===== config.mk =====
export PLATFORM = ihp-sg13g2
export DESIGN_NAME = sync_fifo_thr
export DESIGN_NICKNAME = d
export VERILOG_FILES = /design/src/rtl/sync_fifo_thr.sv
export SDC_FILE = /design/constraint.sdc
export NUM_CORES = 1
export LEC_CHECK = 0
export BUFFER_PORTS_ARGS = -buffer_cell sg13g2_buf_2
export CORE_ASPECT_RATIO = 0.6
export CORE_MARGIN = 20
export CORE_UTILIZATION = 45
export CTS_CLUSTER_DIAMETER = 50
export DETAILED_ROUTE_END_ITERATION = 12
export PLACE_DENSITY = 0.7
export SLEW_MARGIN = 20
export SYNTH_ARGS = -nofsm -noshare
export SYNTH_HDL_FRONTEND = slang
export SYNTH_SLANG_ARGS = --single-unit

===== constraint.sdc =====
create_clock -name clk -period 1.7 [get_ports clk]
set_input_delay 0.17 -clock clk [delete_from_list [all_inputs] [get_ports clk]]
set_output_delay 0.17 -clock clk [all_outputs]
set_load 0.02 [all_outputs]

===== src/rtl/sync_fifo_thr.sv =====
// Synchronous FIFO with occupancy thresholds and sticky error flags.
// Define SYNC_FIFO_FWFT_EN for first-word fall-through read data.
module sync_fifo_thr #(
  parameter int N        = 8,
  parameter int DEEP     = 3,
  parameter int AF_LEVEL = 6,
  parameter int AE_LEVEL = 2
) (
  input  logic          clk,
  input  logic          arst,
  input  logic [N-1:0]  data_in,
  input  logic          w_en,
  input  logic          r_en,
  input  logic          clr_err,
  output logic [N-1:0]  data_o,
  output logic          Full,
  output logic          Empty,
  output logic          almost_full,
  output logic          almost_empty,
  output logic [DEEP:0] count,
  output logic          overflow,
  output logic          underflow
);

  localparam int DEPTH = 1 << DEEP;

  localparam logic [DEEP:0] AF  = (DEEP+1)'(AF_LEVEL);
  localparam logic [DEEP:0] AE  = (DEEP+1)'(AE_LEVEL);
  localparam logic [DEEP:0] ONE = (DEEP+1)'(1);

  logic [N-1:0]  mem [DEPTH];
  logic [DEEP:0] wptr;
  logic [DEEP:0] rptr;
  logic          push;
  logic          pop;

  // Wrap bit distinguishes full from empty when addresses coincide.
  assign Full  = (wptr[DEEP-1:0] == rptr[DEEP-1:0]) &&
                 (wptr[DEEP] != rptr[DEEP]);
  assign Empty = (wptr == rptr);

  assign push = w_en && !Full;
  assign pop  = r_en && !Empty;

  assign almost_full  = (count >= AF);
  assign almost_empty = (count <= AE);

  // Storage array; intentionally left unreset.
  always_ff @(posedge clk) begin
    if (push) begin
      mem[wptr[DEEP-1:0]] <= data_in;
    end
  end

  // Pointer and occupancy bookkeeping.
  always_ff @(posedge clk or negedge arst) begin
    if (!arst) begin
      wptr  <= '0;
      rptr  <= '0;
      count <= '0;
    end else begin
      if (push) wptr <= wptr + ONE;
      if (pop)  rptr <= rptr + ONE;
      unique case ({push, pop})
        2'b10:   count <= count + ONE;
        2'b01:   count <= count - ONE;
        default: count <= count;
      endcase
    end
  end

  // Sticky error flags; a new offence wins over a clear.
  always_ff @(posedge clk or negedge arst) begin
    if (!arst) begin
      overflow  <= 1'b0;
      underflow <= 1'b0;
    end else begin
      if (w_en && Full)  overflow <= 1'b1;
      else if (clr_err)  overflow <= 1'b0;
      if (r_en && Empty) underflow <= 1'b1;
      else if (clr_err)  underflow <= 1'b0;
    end
  end

`ifdef SYNC_FIFO_FWFT_EN
  // Head word falls through; meaningless while Empty.
  assign data_o = mem[rptr[DEEP-1:0]];
`else
  // Head word captured on pop, held otherwise.
  always_ff @(posedge clk or negedge arst) begin
    if (!arst) begin
      data_o <= '0;
    end else if (pop) begin
      data_o <= mem[rptr[DEEP-1:0]];
    end
  end
`endif

endmodule

Yosys cells after proc, flatten, opt, wreduce, memory -nomap -nowiden
Memories as Yosys holds them, arrays and structs flattened. A register that Yosys moved wholly into a read port is not among the register bits.
Cells that the tools add are included.

storage, ports and cells
  bits in registers = 14
  bits in writable memories = 64
  bits of input ports = 13
  output and inout bits = 18
  logic and storage cells = 34
  memories = 1

memory list
  memory  words  bits a word  read ports  clocked after memory_dff  write ports  line  text
  mem     8      8            1           1                         1            31    logic [N-1:0] mem [DEPTH];

cells by class
  add/subtract/negate cells = 4
  magnitude comparators = 2
  eq/ne operators = 5
  muxes and demuxes = 6
  reduce and logical (&&, ||, !) cells = 11

operator list
  operator                                                                              count
  4-bit by 1-bit adder with 4-bit output (second input constant)                        3
  4-bit case mux with 2 select lines                                                    1
  2-bit nonzero test                                                                    3
  1-bit logical AND                                                                     5
  1-bit two-way mux                                                                     5
  4-bit equality test                                                                   1
  4-bit by 3-bit greater-or-equal comparator with 1-bit output (second input constant)  1
  4-bit by 2-bit less-or-equal comparator with 1-bit output (second input constant)     1
  4-bit by 1-bit subtractor with 4-bit output (second input constant)                   1
  3-bit equality test                                                                   1
  1-bit logical NOT                                                                     3
  2-bit by 1-bit equality test with 1-bit output (second input constant)                1
  2-bit equality test (second input constant)                                           1
  1-bit inequality test                                                                 1

Logic depth before layout (Yosys ltp)
Gate-level depths: netlist of the first run.

  depth in word-level cells = 6
  mapped depth = 8
  gate-level depth less buffers = 5

Worst setup path before layout of the first run
Ideal clock, no wire load.

  path kind = register to register
  start = register wptr[1]
  end = memory mem[0][0]
  setup time = 0.124 ns
  data arrival time = 1.184 ns
  data required time = 1.576 ns
  slack = 0.392 ns
  cell stages (with the launch flop) = 7
  buffers on the path = 1
  period minus slack after synthesis = 1.308 ns
  cells stage by stage = dfrbpq_1 buf_8 xnor2_1 nand4_1 nand2b_2 nor4_2 mux2_2

between the ends
  cells in the longest elaborated chain, start to end = 6

ends and longest elaborated chain
  what                                     line  text
  start: declaration                       32    logic [DEEP:0] wptr;
  start signal: assignment                 62    if (push) wptr <= wptr + ONE;
  3-bit equality test                      38    assign Full = (wptr[DEEP-1:0] == rptr[DEEP-1:0]) &&
  1-bit logical AND                        38
  1-bit logical NOT                        42    assign push = w_en && !Full;
  1-bit logical AND                        42
  1-bit two-way mux                        50    if (push) begin
  1-bit two-way mux (not written as such)  51    mem[wptr[DEEP-1:0]] <= data_in;
  end: declaration                         31

Several ways; a longest one is shown, not always the timed one.

Worst setup path in the final report of the first run
  start = register rptr[0]
  end = register data_o[5], read port of mem

between the ends
  cells in the longest elaborated chain, start to end = 3

ends and longest elaborated chain
  what                      line  text
  start: declaration        33    logic [DEEP:0] rptr;
  start signal: assignment  63    if (pop) rptr <= rptr + ONE;
  4-bit equality test       40    assign Empty = (wptr == rptr);
  1-bit logical NOT         43    assign pop = r_en && !Empty;
  1-bit logical AND         43
  end: declaration          15    output logic [N-1:0] data_o,

Several ways; a longest one is shown, not always the timed one.
A chain may end at the register's enable or synchronous reset.

==> results_dict.tcl, run 1 <==
set metrics [dict create \
    place.gp.congestion 0.471 \
    cts_buffers 17 \
    cp_top_family "buffers and inverters" \
    fin_skew_ns 0.00330 \
    drtPass1Iterations 4 \
    drv_slew 0 \
    rr_startpoint "rptr[0]" \
    grt_max_degree 17 \
    worstPathRequired_ns 1.87 \
    core_um2 15500 \
    crit_path_start_kind "flip-flop" \
    setup_viol 0 \
    vias_per_cell 5.69 \
    power_mw 9.14 \
    ys.flop_type "dfrbpq_1" \
    crit_start "rptr[0]" \
    cp_max_fo 8 \
    wl_per_cell_um 28.0 \
    finalHoldViolations 0 \
    ir_drop_mv 7.83 \
    cp_slowest_stage_delay_ns 0.41 \
    drt_iter0_markers 130 \
    antenna_cells 0 \
    fin_tns_setup_ns 0 \
    fin_crit_sh_pct 90.6 \
    clock_path_buffers 2 \
    final_util_pct 56.5 \
    cts_root_buffer "buf_8" \
    ff2ff_setup_slack_ns 0.16 \
    synth_top_cell_by_area "dfrbpq_1" \
    dp.cells 383 \
    fin_cells 411 \
    crit_path_cell_trace "buf_1 -> buf_1 -> mux4_1 -> nor2b_1 -> a21oi_1 -> o21ai_1" \
    ys_warn_count 1 \
    stdcell_area_um2 8760 \
    worst_slack_ns 0.160 \
    drc 0 \
    postCtsHoldBufs 0 \
    cts.sinks 86 \
    slew_headroom_pct 72.4 \
    hold_class "primary input to flip-flop" \
    power_leakage_nw 486 \
    area_growth_pct 20.0 \
    cts-htree-levels 4 \
    grt_pass1_wl_um 18100 \
    io_buffers 30 \
    die_area_um2 28300 \
    arrival_ns 1.71 \
    p_per_area_nw_per_um2 1040 \
    violations "max-fanout violations" \
    status "finished with violations" \
    hold_path_depth 4 \
    postSynthAreaPerCell_um2 25.9 \
    grt_pass1_vias 2683 \
    start_util_pct 47.1 \
    cp_num_buf_inv 2 \
    postRouteWirelength_um 11500 \
    ys_seq_elements 86 \
    hp-start "clr_err" \
    postPlaceCellArea_um2 7940 \
    fin_nets 416 \
    postCtsSetupRepairBufs 0 \
    clk_pin_slew_worst_paths_ns 0.03 \
    crit_top_cell "buf_1" \
    yosysMostFrequentCell "dfrbpq_1" \
    vias 2339 \
    cts_resized 0 \
    track_usage_pct 5.75 \
    antenna_found_initial 0 \
    synthTopCellsByArea "dfrbpq_1 58%, mux2_1 12%, mux4_1 8.4%" \
    postRouteAntennaNets 0 \
    num_rows 25 \
    drive_gt1_share_pct 17.5 \
    r2r_end "data_o[5]" \
    critPathCaptureType "flip-flop" \
    insertion_delay_ns 0.30 \
    synthesis.instances 282 \
    die_h_um 139 \
    dp_hpwl_um 8590 \
    cts_tree "done" \
    fin_hold_ws_ns 0.0764 \
    synth.top_cell.area_share_pct 57.7 \
    die-width_um 204 \
    fmax_ghz 0.649 \
    boundaryPins 31 \
    drv_fanout 1 \
    max_cap_viol_count 0 \
    syn_area_um2 7300 \
    worstRegToRegCells 6 \
    taps 0 \
    synth.top_cells.by_count "86 x dfrbpq_1, 48 x mux2_1, 16 x mux2_2, 16 x mux4_1, 16 x xnor2_1" \
    tightestPinTransition_ns 0.692 \
    pre_cts_ws_ns 0.0622 \
    critPathKind "flip-flop to flip-flop" \
    rsz0062_at_grt "false" \
    critPathCapture "data_o[5]" \
    ys_seq_area_share_pct 57.7 \
    fin_crit_ns 1.54 \
    critical-path-slowest-cell "buf_1" \
    overflow 0 \
    crit_cells 6 \
    ys_types 30 \
]
## state kept, by name (all words and copies together) (netlist names)
signal,flops
count,4
overflow,1
wptr,4
underflow,1
rptr,4
mem,64
data_o,8
## placed cells by master, fill, tap and decap left out, drive strengths merged
cell	instances
xnor2	16
a22oi	3
and2	6
inv	17
tiehi	64
dfrbpq	86
nor4	2
nand2b	4
a221oi	1
and3	3
nor2	3
xor2	2
buf	72
nand4	4
mux2	64
nand3	4
nor2b	8
a21o	1
nand2	14
a21oi	9
nor3	2
o21ai	10
mux4	16
## layout make-up
cell class                      instances  area, um^2
Fill cell                             785        6750
Tie cell                               64         464
Clock inverter                         10        54.4
Inverter                                7        38.1
Multi-Input combinational cell        172        2780
Timing Repair Buffer                   55         466
Sequential cell                        86        4210
Clock buffer                           17         749
## metal layers
layer / global-route usage, % / vias to the layer above / part of all wire (%) / wire length [um]
Metal1: - / 1284 / - / -
Metal2: 12.7 / 1045 / 51 / 5830
Metal3: 10.5 / 10 / 49 / 5600
Metal4: 0 / 0 / 0.57 / 66
Metal5: 0 / - / 0 / 0
## how the worst min path moves through the flow
stage | end | slack [ns]
floorplan | count[0] | 0.27
global placement | data_o[3] | 0.27
detailed placement | data_o[2] | 0.28
CTS | overflow | 0.06
global route | overflow | 0.05
finish | overflow | 0.08
## report_power, final
group	internal (mW)	switching, mW
sequential	4.14	0.381
combinational	1.48	1.07
clock	1.42	0.644
total	7.05	2.09
## worst reg2reg max path, stage by stage (launching register included)
cell,delay [ns]
dfrbpq_1,0.19
buf_1,0.24
buf_1,0.42
mux4_1,0.34
nor2b_1,0.08
a21oi_1,0.08
o21ai_1,0.07
## cells by family after synthesis
| group | after synthesis | synth area share, % |
|---|---|---|
| buffers and inverters | 23 | 4.15 |
| AO/OA/AOI/OAI | 24 | 3.18 |
| other | 1 | 0.0994 |
| flip-flops | 86 | 57.7 |
| AND/OR/NAND/NOR | 50 | 6.61 |
| XOR/XNOR | 18 | 3.58 |
| multiplexers | 80 | 24.7 |
Power figures use the tool's default switching activity.
==> inputs of run 2 (changes only) <==
--- a/config.mk
+++ b/config.mk
@@ -5,6 +5,7 @@
 export SDC_FILE = /design/constraint.sdc
 export NUM_CORES = 1
 export LEC_CHECK = 0
+export ABC_AREA = 1
 export BUFFER_PORTS_ARGS = -buffer_cell sg13g2_buf_2
 export CORE_ASPECT_RATIO = 0.6
 export CORE_MARGIN = 20
==> run 2 against run 1 <==
  * The flow still finishes with violations (max-fanout violations)
  * Clock power about the same
  * Synthesized cell count rose by 48%
  * Fmax rose by 3.9%
  * Non-clock buffer count rose by 9
  * Die area shrank 0.30%
  * Count of clock-buffer cells in the layout did not move
  * Final cell count is 34% higher
  * Sequential power shrank 2%
  * Routed wire length increased by 19%
  * Register-to-register slack improved by 0.06 ns
  * Worst setup slack better by 0.058 ns
  * Flip-flop and latch count unchanged
  * Largest cell class unchanged
==> results_dict.tcl, run 2 <==
set metrics [dict create \
    n_fill_cell 839 \
    status "finished with violations" \
    die_area_um2 28300 \
    postSynthAreaPerCell_um2 17.5 \
    cts_tree "done" \
    worstPathRequired_ns 1.89 \
    synth_top_cell_by_area "dfrbpq_1" \
    topRoutingLayerUsed "Metal4" \
    critPathKind "flip-flop to flip-flop" \
    cts_buffers 17 \
    largest_register_ffs 64 \
    ys_warn_count 1 \
    synth.top_cells.by_count "86 x dfrbpq_1, 82 x o21ai_1, 75 x nand2_1" \
    synthesis.instances 416 \
    power_leakage_nw 464 \
    ys_seq_elements 86 \
    fin_skew_ns 0.00873 \
    violations "max-fanout violations" \
    layout_common_cells "86 x dfrbpq_1, 82 x o21ai_1, 75 x nand2_1, 64 x tiehi, 43 x inv_1" \
    clk_pin_slew_worst_paths_ns 0.03 \
    wl_metal2_um 6640 \
    cts-htree-levels 4 \
    taps 0 \
    hold_class "primary input to flip-flop" \
    overflow 0 \
    cp_max_fo 7 \
    num_rows 25 \
    grt_pass1_vias 3307 \
    layout_commonest_cell "dfrbpq_1" \
    fin_tns_setup_ns 0 \
    die-width_um 204 \
    drtPass1Iterations 4 \
    drt_iter0_markers 111 \
    syn_area_um2 7270 \
    p_per_area_nw_per_um2 989 \
    final_util_pct 57.3 \
    fin_nets 557 \
    wl_per_cell_um 24.9 \
    place.gp.congestion 0.473 \
    crit_start "rptr[0]" \
    ys_seq_area_share_pct 57.9 \
    crit_path_start_kind "flip-flop" \
    antenna_found_initial 0 \
    rsz0062_at_grt "false" \
    die_h_um 138 \
    fmax_ghz 0.675 \
    finalHoldViolations 0 \
    grt_pass1_wl_um 21400 \
    hp-start "r_en" \
    drc 0 \
    power_mw 8.76 \
    cts_resized 0 \
    yosysMostFrequentCell "dfrbpq_1" \
    synthTopCellsByArea "dfrbpq_1 58%, o21ai_1 10%, nand2_1 7.5%" \
    antenna_cells 0 \
    slew_headroom_pct 90.3 \
    synth.top_cell.area_share_pct 57.9 \
    drv_slew 0 \
    max_cap_viol_count 0 \
    vias_per_cell 5.68 \
    arrival_ns 1.67 \
    core_um2 15500 \
    area_growth_pct 21.9 \
    start_util_pct 47.0 \
    vias 3135 \
    ys.flop_type "dfrbpq_1" \
    fin_crit_sh_pct 87.2 \
    dp_hpwl_um 10800 \
    drv_fanout 1 \
    boundaryPins 31 \
    rr_startpoint "rptr[0]" \
    insertion_delay_ns 0.30 \
    postRouteWirelength_um 13700 \
    track_usage_pct 6.70 \
    wl_metal4_um 122 \
    grt_max_degree 17 \
    multi_input_area_um2 2670 \
    postRouteAntennaNets 0 \
    tightestPinTransition_ns 0.244 \
    io_buffers 30 \
    fin_crit_ns 1.48 \
    critPathCaptureType "flip-flop" \
    wl_metal3_um 6960 \
    ys_types 27 \
    setup_viol 0 \
    cts_root_buffer "buf_8" \
    drive_gt1_share_pct 12.7 \
    clock_path_buffers 2 \
    ir_drop_mv 10.6 \
    ff_latch_area_um2 4210 \
    cts.sinks 86 \
]
[run 2: final timing paths]
path / endpoint / slack [ns] / cells past startpoint
max: data_o[3] / 0.22 / 8
min in group asynchronous: wptr[3] / 0.10 / 1
max in group asynchronous: count[2] / 1.18 / 3
max reg2reg: data_o[3] / 0.22 / 8
min: underflow / 0.05 / 3
min reg2reg: overflow / 0.29 / 2
[run 2: worst max-delay path: stages (launching register included)]
cell	delay [ns]
dfrbpq_1	0.24
xnor2_1	0.19
nand2_1	0.10
nor3_2	0.13
nor2b_2	0.10
inv_1	0.17
buf_1	0.23
nor3_1	0.10
a21o_1	0.11
[run 2: per-layer routing]
| layer | vias to the layer above | GRT usage, % |
|---|---|---|
| Metal1 | 1665 | - |
| Metal2 | 1439 | 14.6 |
| Metal3 | 31 | 12.4 |
| Metal4 | 0 | 0 |
| Metal5 | - | 0 |
[run 2: power breakdown]
| part | switching (mW) | internal [mW] |
|---|---|---|
| Clock | 0.661 | 1.43 |
| Sequential | 0.404 | 4.03 |
| Combinational | 1.35 | 0.893 |
[run 2: layout make-up]
type	instances	area share, %
flip-flops and latches	86	47.5
clock buffers	17	8.46
clock inverters	10	0.614
tie cells	64	5.24
repair buffers	64	6.00
multi-input cells	278	30.1
inverters	33	2.03
[run 2: logic make-up after synthesis]
kind of cell              share of synthesized area (%)
AOI/OAI and AO/OA                                  16.0
DFF                                                57.9
and+or+nand+nor                                    15.9
buffers and inverters                              5.24
xor gates and xnor gates                           2.80
other                                            0.0998
muxes                                              2.00
[run 2: what timing repair did]
| item | CTS | global route |
|---|---|---|
| hold endpoints to repair | 0 | 1 |
| hold buffers | 0 | 1 |
| setup buffers | 0 | 0 |
[run 2: stage by stage]
step / std cells / instance area (um^2) / hold WS, ns / setup slack, ns
2_1_floorplan: 479 / 7730 / 0.251 / 0.409
3_5_place_dp: 524 / 8040 / 0.282 / 0.262
6_report: 552 / 8860 / 0.0450 / 0.218
4_1_cts: 551 / 8850 / 0.00692 / 0.259
3_3_place_gp: 524 / 8040 / 0.276 / 0.283
5_1_grt: 552 / 8860 / 0.0276 / 0.107
==> inputs of run 3 (changes only) <==
--- a/config.mk
+++ b/config.mk
@@ -13,6 +13,7 @@
 export CTS_CLUSTER_DIAMETER = 50
 export DETAILED_ROUTE_END_ITERATION = 12
 export PLACE_DENSITY = 0.7
+export REMOVE_ABC_BUFFERS = 1
 export SLEW_MARGIN = 20
 export SYNTH_ARGS = -nofsm -noshare
 export SYNTH_HDL_FRONTEND = slang
==> run 3 against run 2 <==
  * The run still ends with max-fanout violations unresolved
  * Cell area decreased by 0.16%
  * Via count increased by 0.38%
  * Critical path type unchanged
  * Sequential share of layout area increased by 0.078 points
  * Non-clock buffer count decreased by 1
  * Clock skew decreased by 0.0042 ns
  * Utilization decreased by 0.094 points
  * Register-to-register slack about the same
  * Final cell count decreased by 0.18%
  * Worst hold slack got worse by 0.023 ns
  * Largest power group unchanged
  * Global-route usage decreased by 0.17 points
  * First-iteration DRC count increased by 15%
  * Die area unchanged
==> results_dict.tcl, run 3 (same netlist as run 2, synthesis figures left out) <==
set metrics [dict create \
    cp_max_fo 8 \
    cts.sinks 86 \
    max_cap_viol_count 0 \
    drt_iter0_markers 128 \
    fin_tns_setup_ns 0 \
    overflow 0 \
    die_h_um 138 \
    layout_common_cells "86 x dfrbpq_1, 82 x o21ai_1, 75 x nand2_1, 64 x tiehi, 43 x inv_1" \
    boundaryPins 31 \
    cp_slowest_stage_delay_ns 0.24 \
    arrival_ns 1.63 \
    num_rows 25 \
    fin_cells 551 \
    fin_hold_ws_ns 0.0215 \
    fmax_ghz 0.677 \
    area_growth_pct 21.7 \
    worstPathRequired_ns 1.86 \
    finalHoldViolations 0 \
    clock_path_buffers 2 \
    antenna_found_initial 0 \
    fin_skew_ns 0.00455 \
    crit_top_cell "nand2_2" \
    tightestPinTransition_ns 0.258 \
    hold_class "primary input to flip-flop" \
    clk_pin_slew_worst_paths_ns 0.03 \
    critical-path-slowest-cell "dfrbpq_1" \
    postCtsHoldBufs 0 \
    largest_register_ffs 64 \
    grt_pass1_wl_um 21000 \
    fin_nets 556 \
    drv_slew 0 \
    postPlaceCellArea_um2 8040 \
    drc 0 \
    power_leakage_nw 469 \
    p_per_area_nw_per_um2 982 \
    die_area_um2 28300 \
    ir_drop_mv 7.51 \
    critPathCaptureType "flip-flop" \
    wl_per_cell_um 24.0 \
    postCtsSetupRepairBufs 0 \
    core_um2 15500 \
    grt_pass1_vias 3230 \
    critPathKind "flip-flop to flip-flop" \
    vias 3147 \
    layout_commonest_cell "dfrbpq_1" \
    fin_crit_ns 1.48 \
    cts_root_buffer "buf_8" \
    dp.cells 524 \
    dp_hpwl_um 10100 \
    drtPass1Iterations 4 \
    insertion_delay_ns 0.29 \
    stdcell_area_um2 8850 \
    fin_crit_sh_pct 86.9 \
    cts_buffers 17 \
    die-width_um 204 \
    antenna_cells 0 \
    drv_fanout 1 \
    postRouteAntennaNets 0 \
    io_buffers 30 \
    start_util_pct 47.0 \
    final_util_pct 57.2 \
    drive_gt1_share_pct 12.9 \
    track_usage_pct 6.52 \
    vias_per_cell 5.71 \
    status "finished with violations" \
    n_fill_cell 822 \
    crit_path_cell_trace "xor2_1 -> nor2_1 -> nand3_1 -> nand2_2 -> nor3_2 -> nand2_2 -> buf_2 -> o21ai_1" \
    taps 0 \
    slew_headroom_pct 89.7 \
    crit_path_start_kind "flip-flop" \
    setup_viol 0 \
    place.gp.congestion 0.475 \
    rsz0062_at_grt "false" \
    grt_max_degree 17 \
    cts_resized 0 \
    postRouteWirelength_um 13200 \
    violations "max-fanout violations" \
    cts_tree "done" \
    cts-htree-levels 4 \
]
==> run 3: cell types whose count changed in the layout (fill, tap and decap cells not counted), sizes merged <==
cell         change
dlygate4sd3      -1
==> run 3: worst paths after layout <==
path / from / endpoint / slack, ns / cells after the start
max in group asynchronous: arst / data_o[5] / 1.29 / 2
hold reg to reg: rptr[3] / rptr[3] / 0.29 / 1
setup reg to reg: rptr[1] / mem[7][6] / 0.22 / 8
min in group asynchronous: arst / rptr[3] / 0.12 / 1
hold / removal: clr_err / underflow / 0.02 / 2
setup / recovery: rptr[1] / mem[7][6] / 0.22 / 8
==> run 3: stage by stage <==
stage | setup WS, ns | total power [mW]
after floorplan | 0.0624 | 5.84
after global placement | 0.289 | 6.58
after detailed placement | 0.215 | 6.64
after CTS | 0.208 | 8.73
after global routing | 0.0692 | 9.13
final | 0.223 | 8.68
==> run 3: layout make-up <==
type | instances | area, um^2 | area share (%)
tie cells | 64 | 464 | 5.25
flip-flops and latches | 86 | 4210 | 47.6
repair buffers | 63 | 517 | 5.84
inverters | 33 | 180 | 2.03
clock buffers | 17 | 749 | 8.47
multi-input cells | 278 | 2670 | 30.2
clock inverters | 10 | 54.4 | 0.615
==> run 3: layer usage <==
metal   wire, um  global-route usage (%)
Metal3      6160                    11.1
Metal2      6790                    15.5
Metal4       278                       0
Metal5        13                       0
==> run 3: report_power, final <==
group | switching (mW) | internal [mW] | total (mW)
Combinational | 1.33 | 0.892 | 2.22
Clock | 0.644 | 1.42 | 2.07
Sequential | 0.364 | 4.03 | 4.39
==> run 3: worst max-delay path, delay by kind of cell (launching register included) <==
family / cells / cell delay (ns)
AO/OA/AOI/OAI: 1 / 0.11
XOR/XNOR: 1 / 0.18
buffers and inverters: 1 / 0.18
flip-flops: 1 / 0.24
AND/OR/NAND/NOR: 5 / 0.64
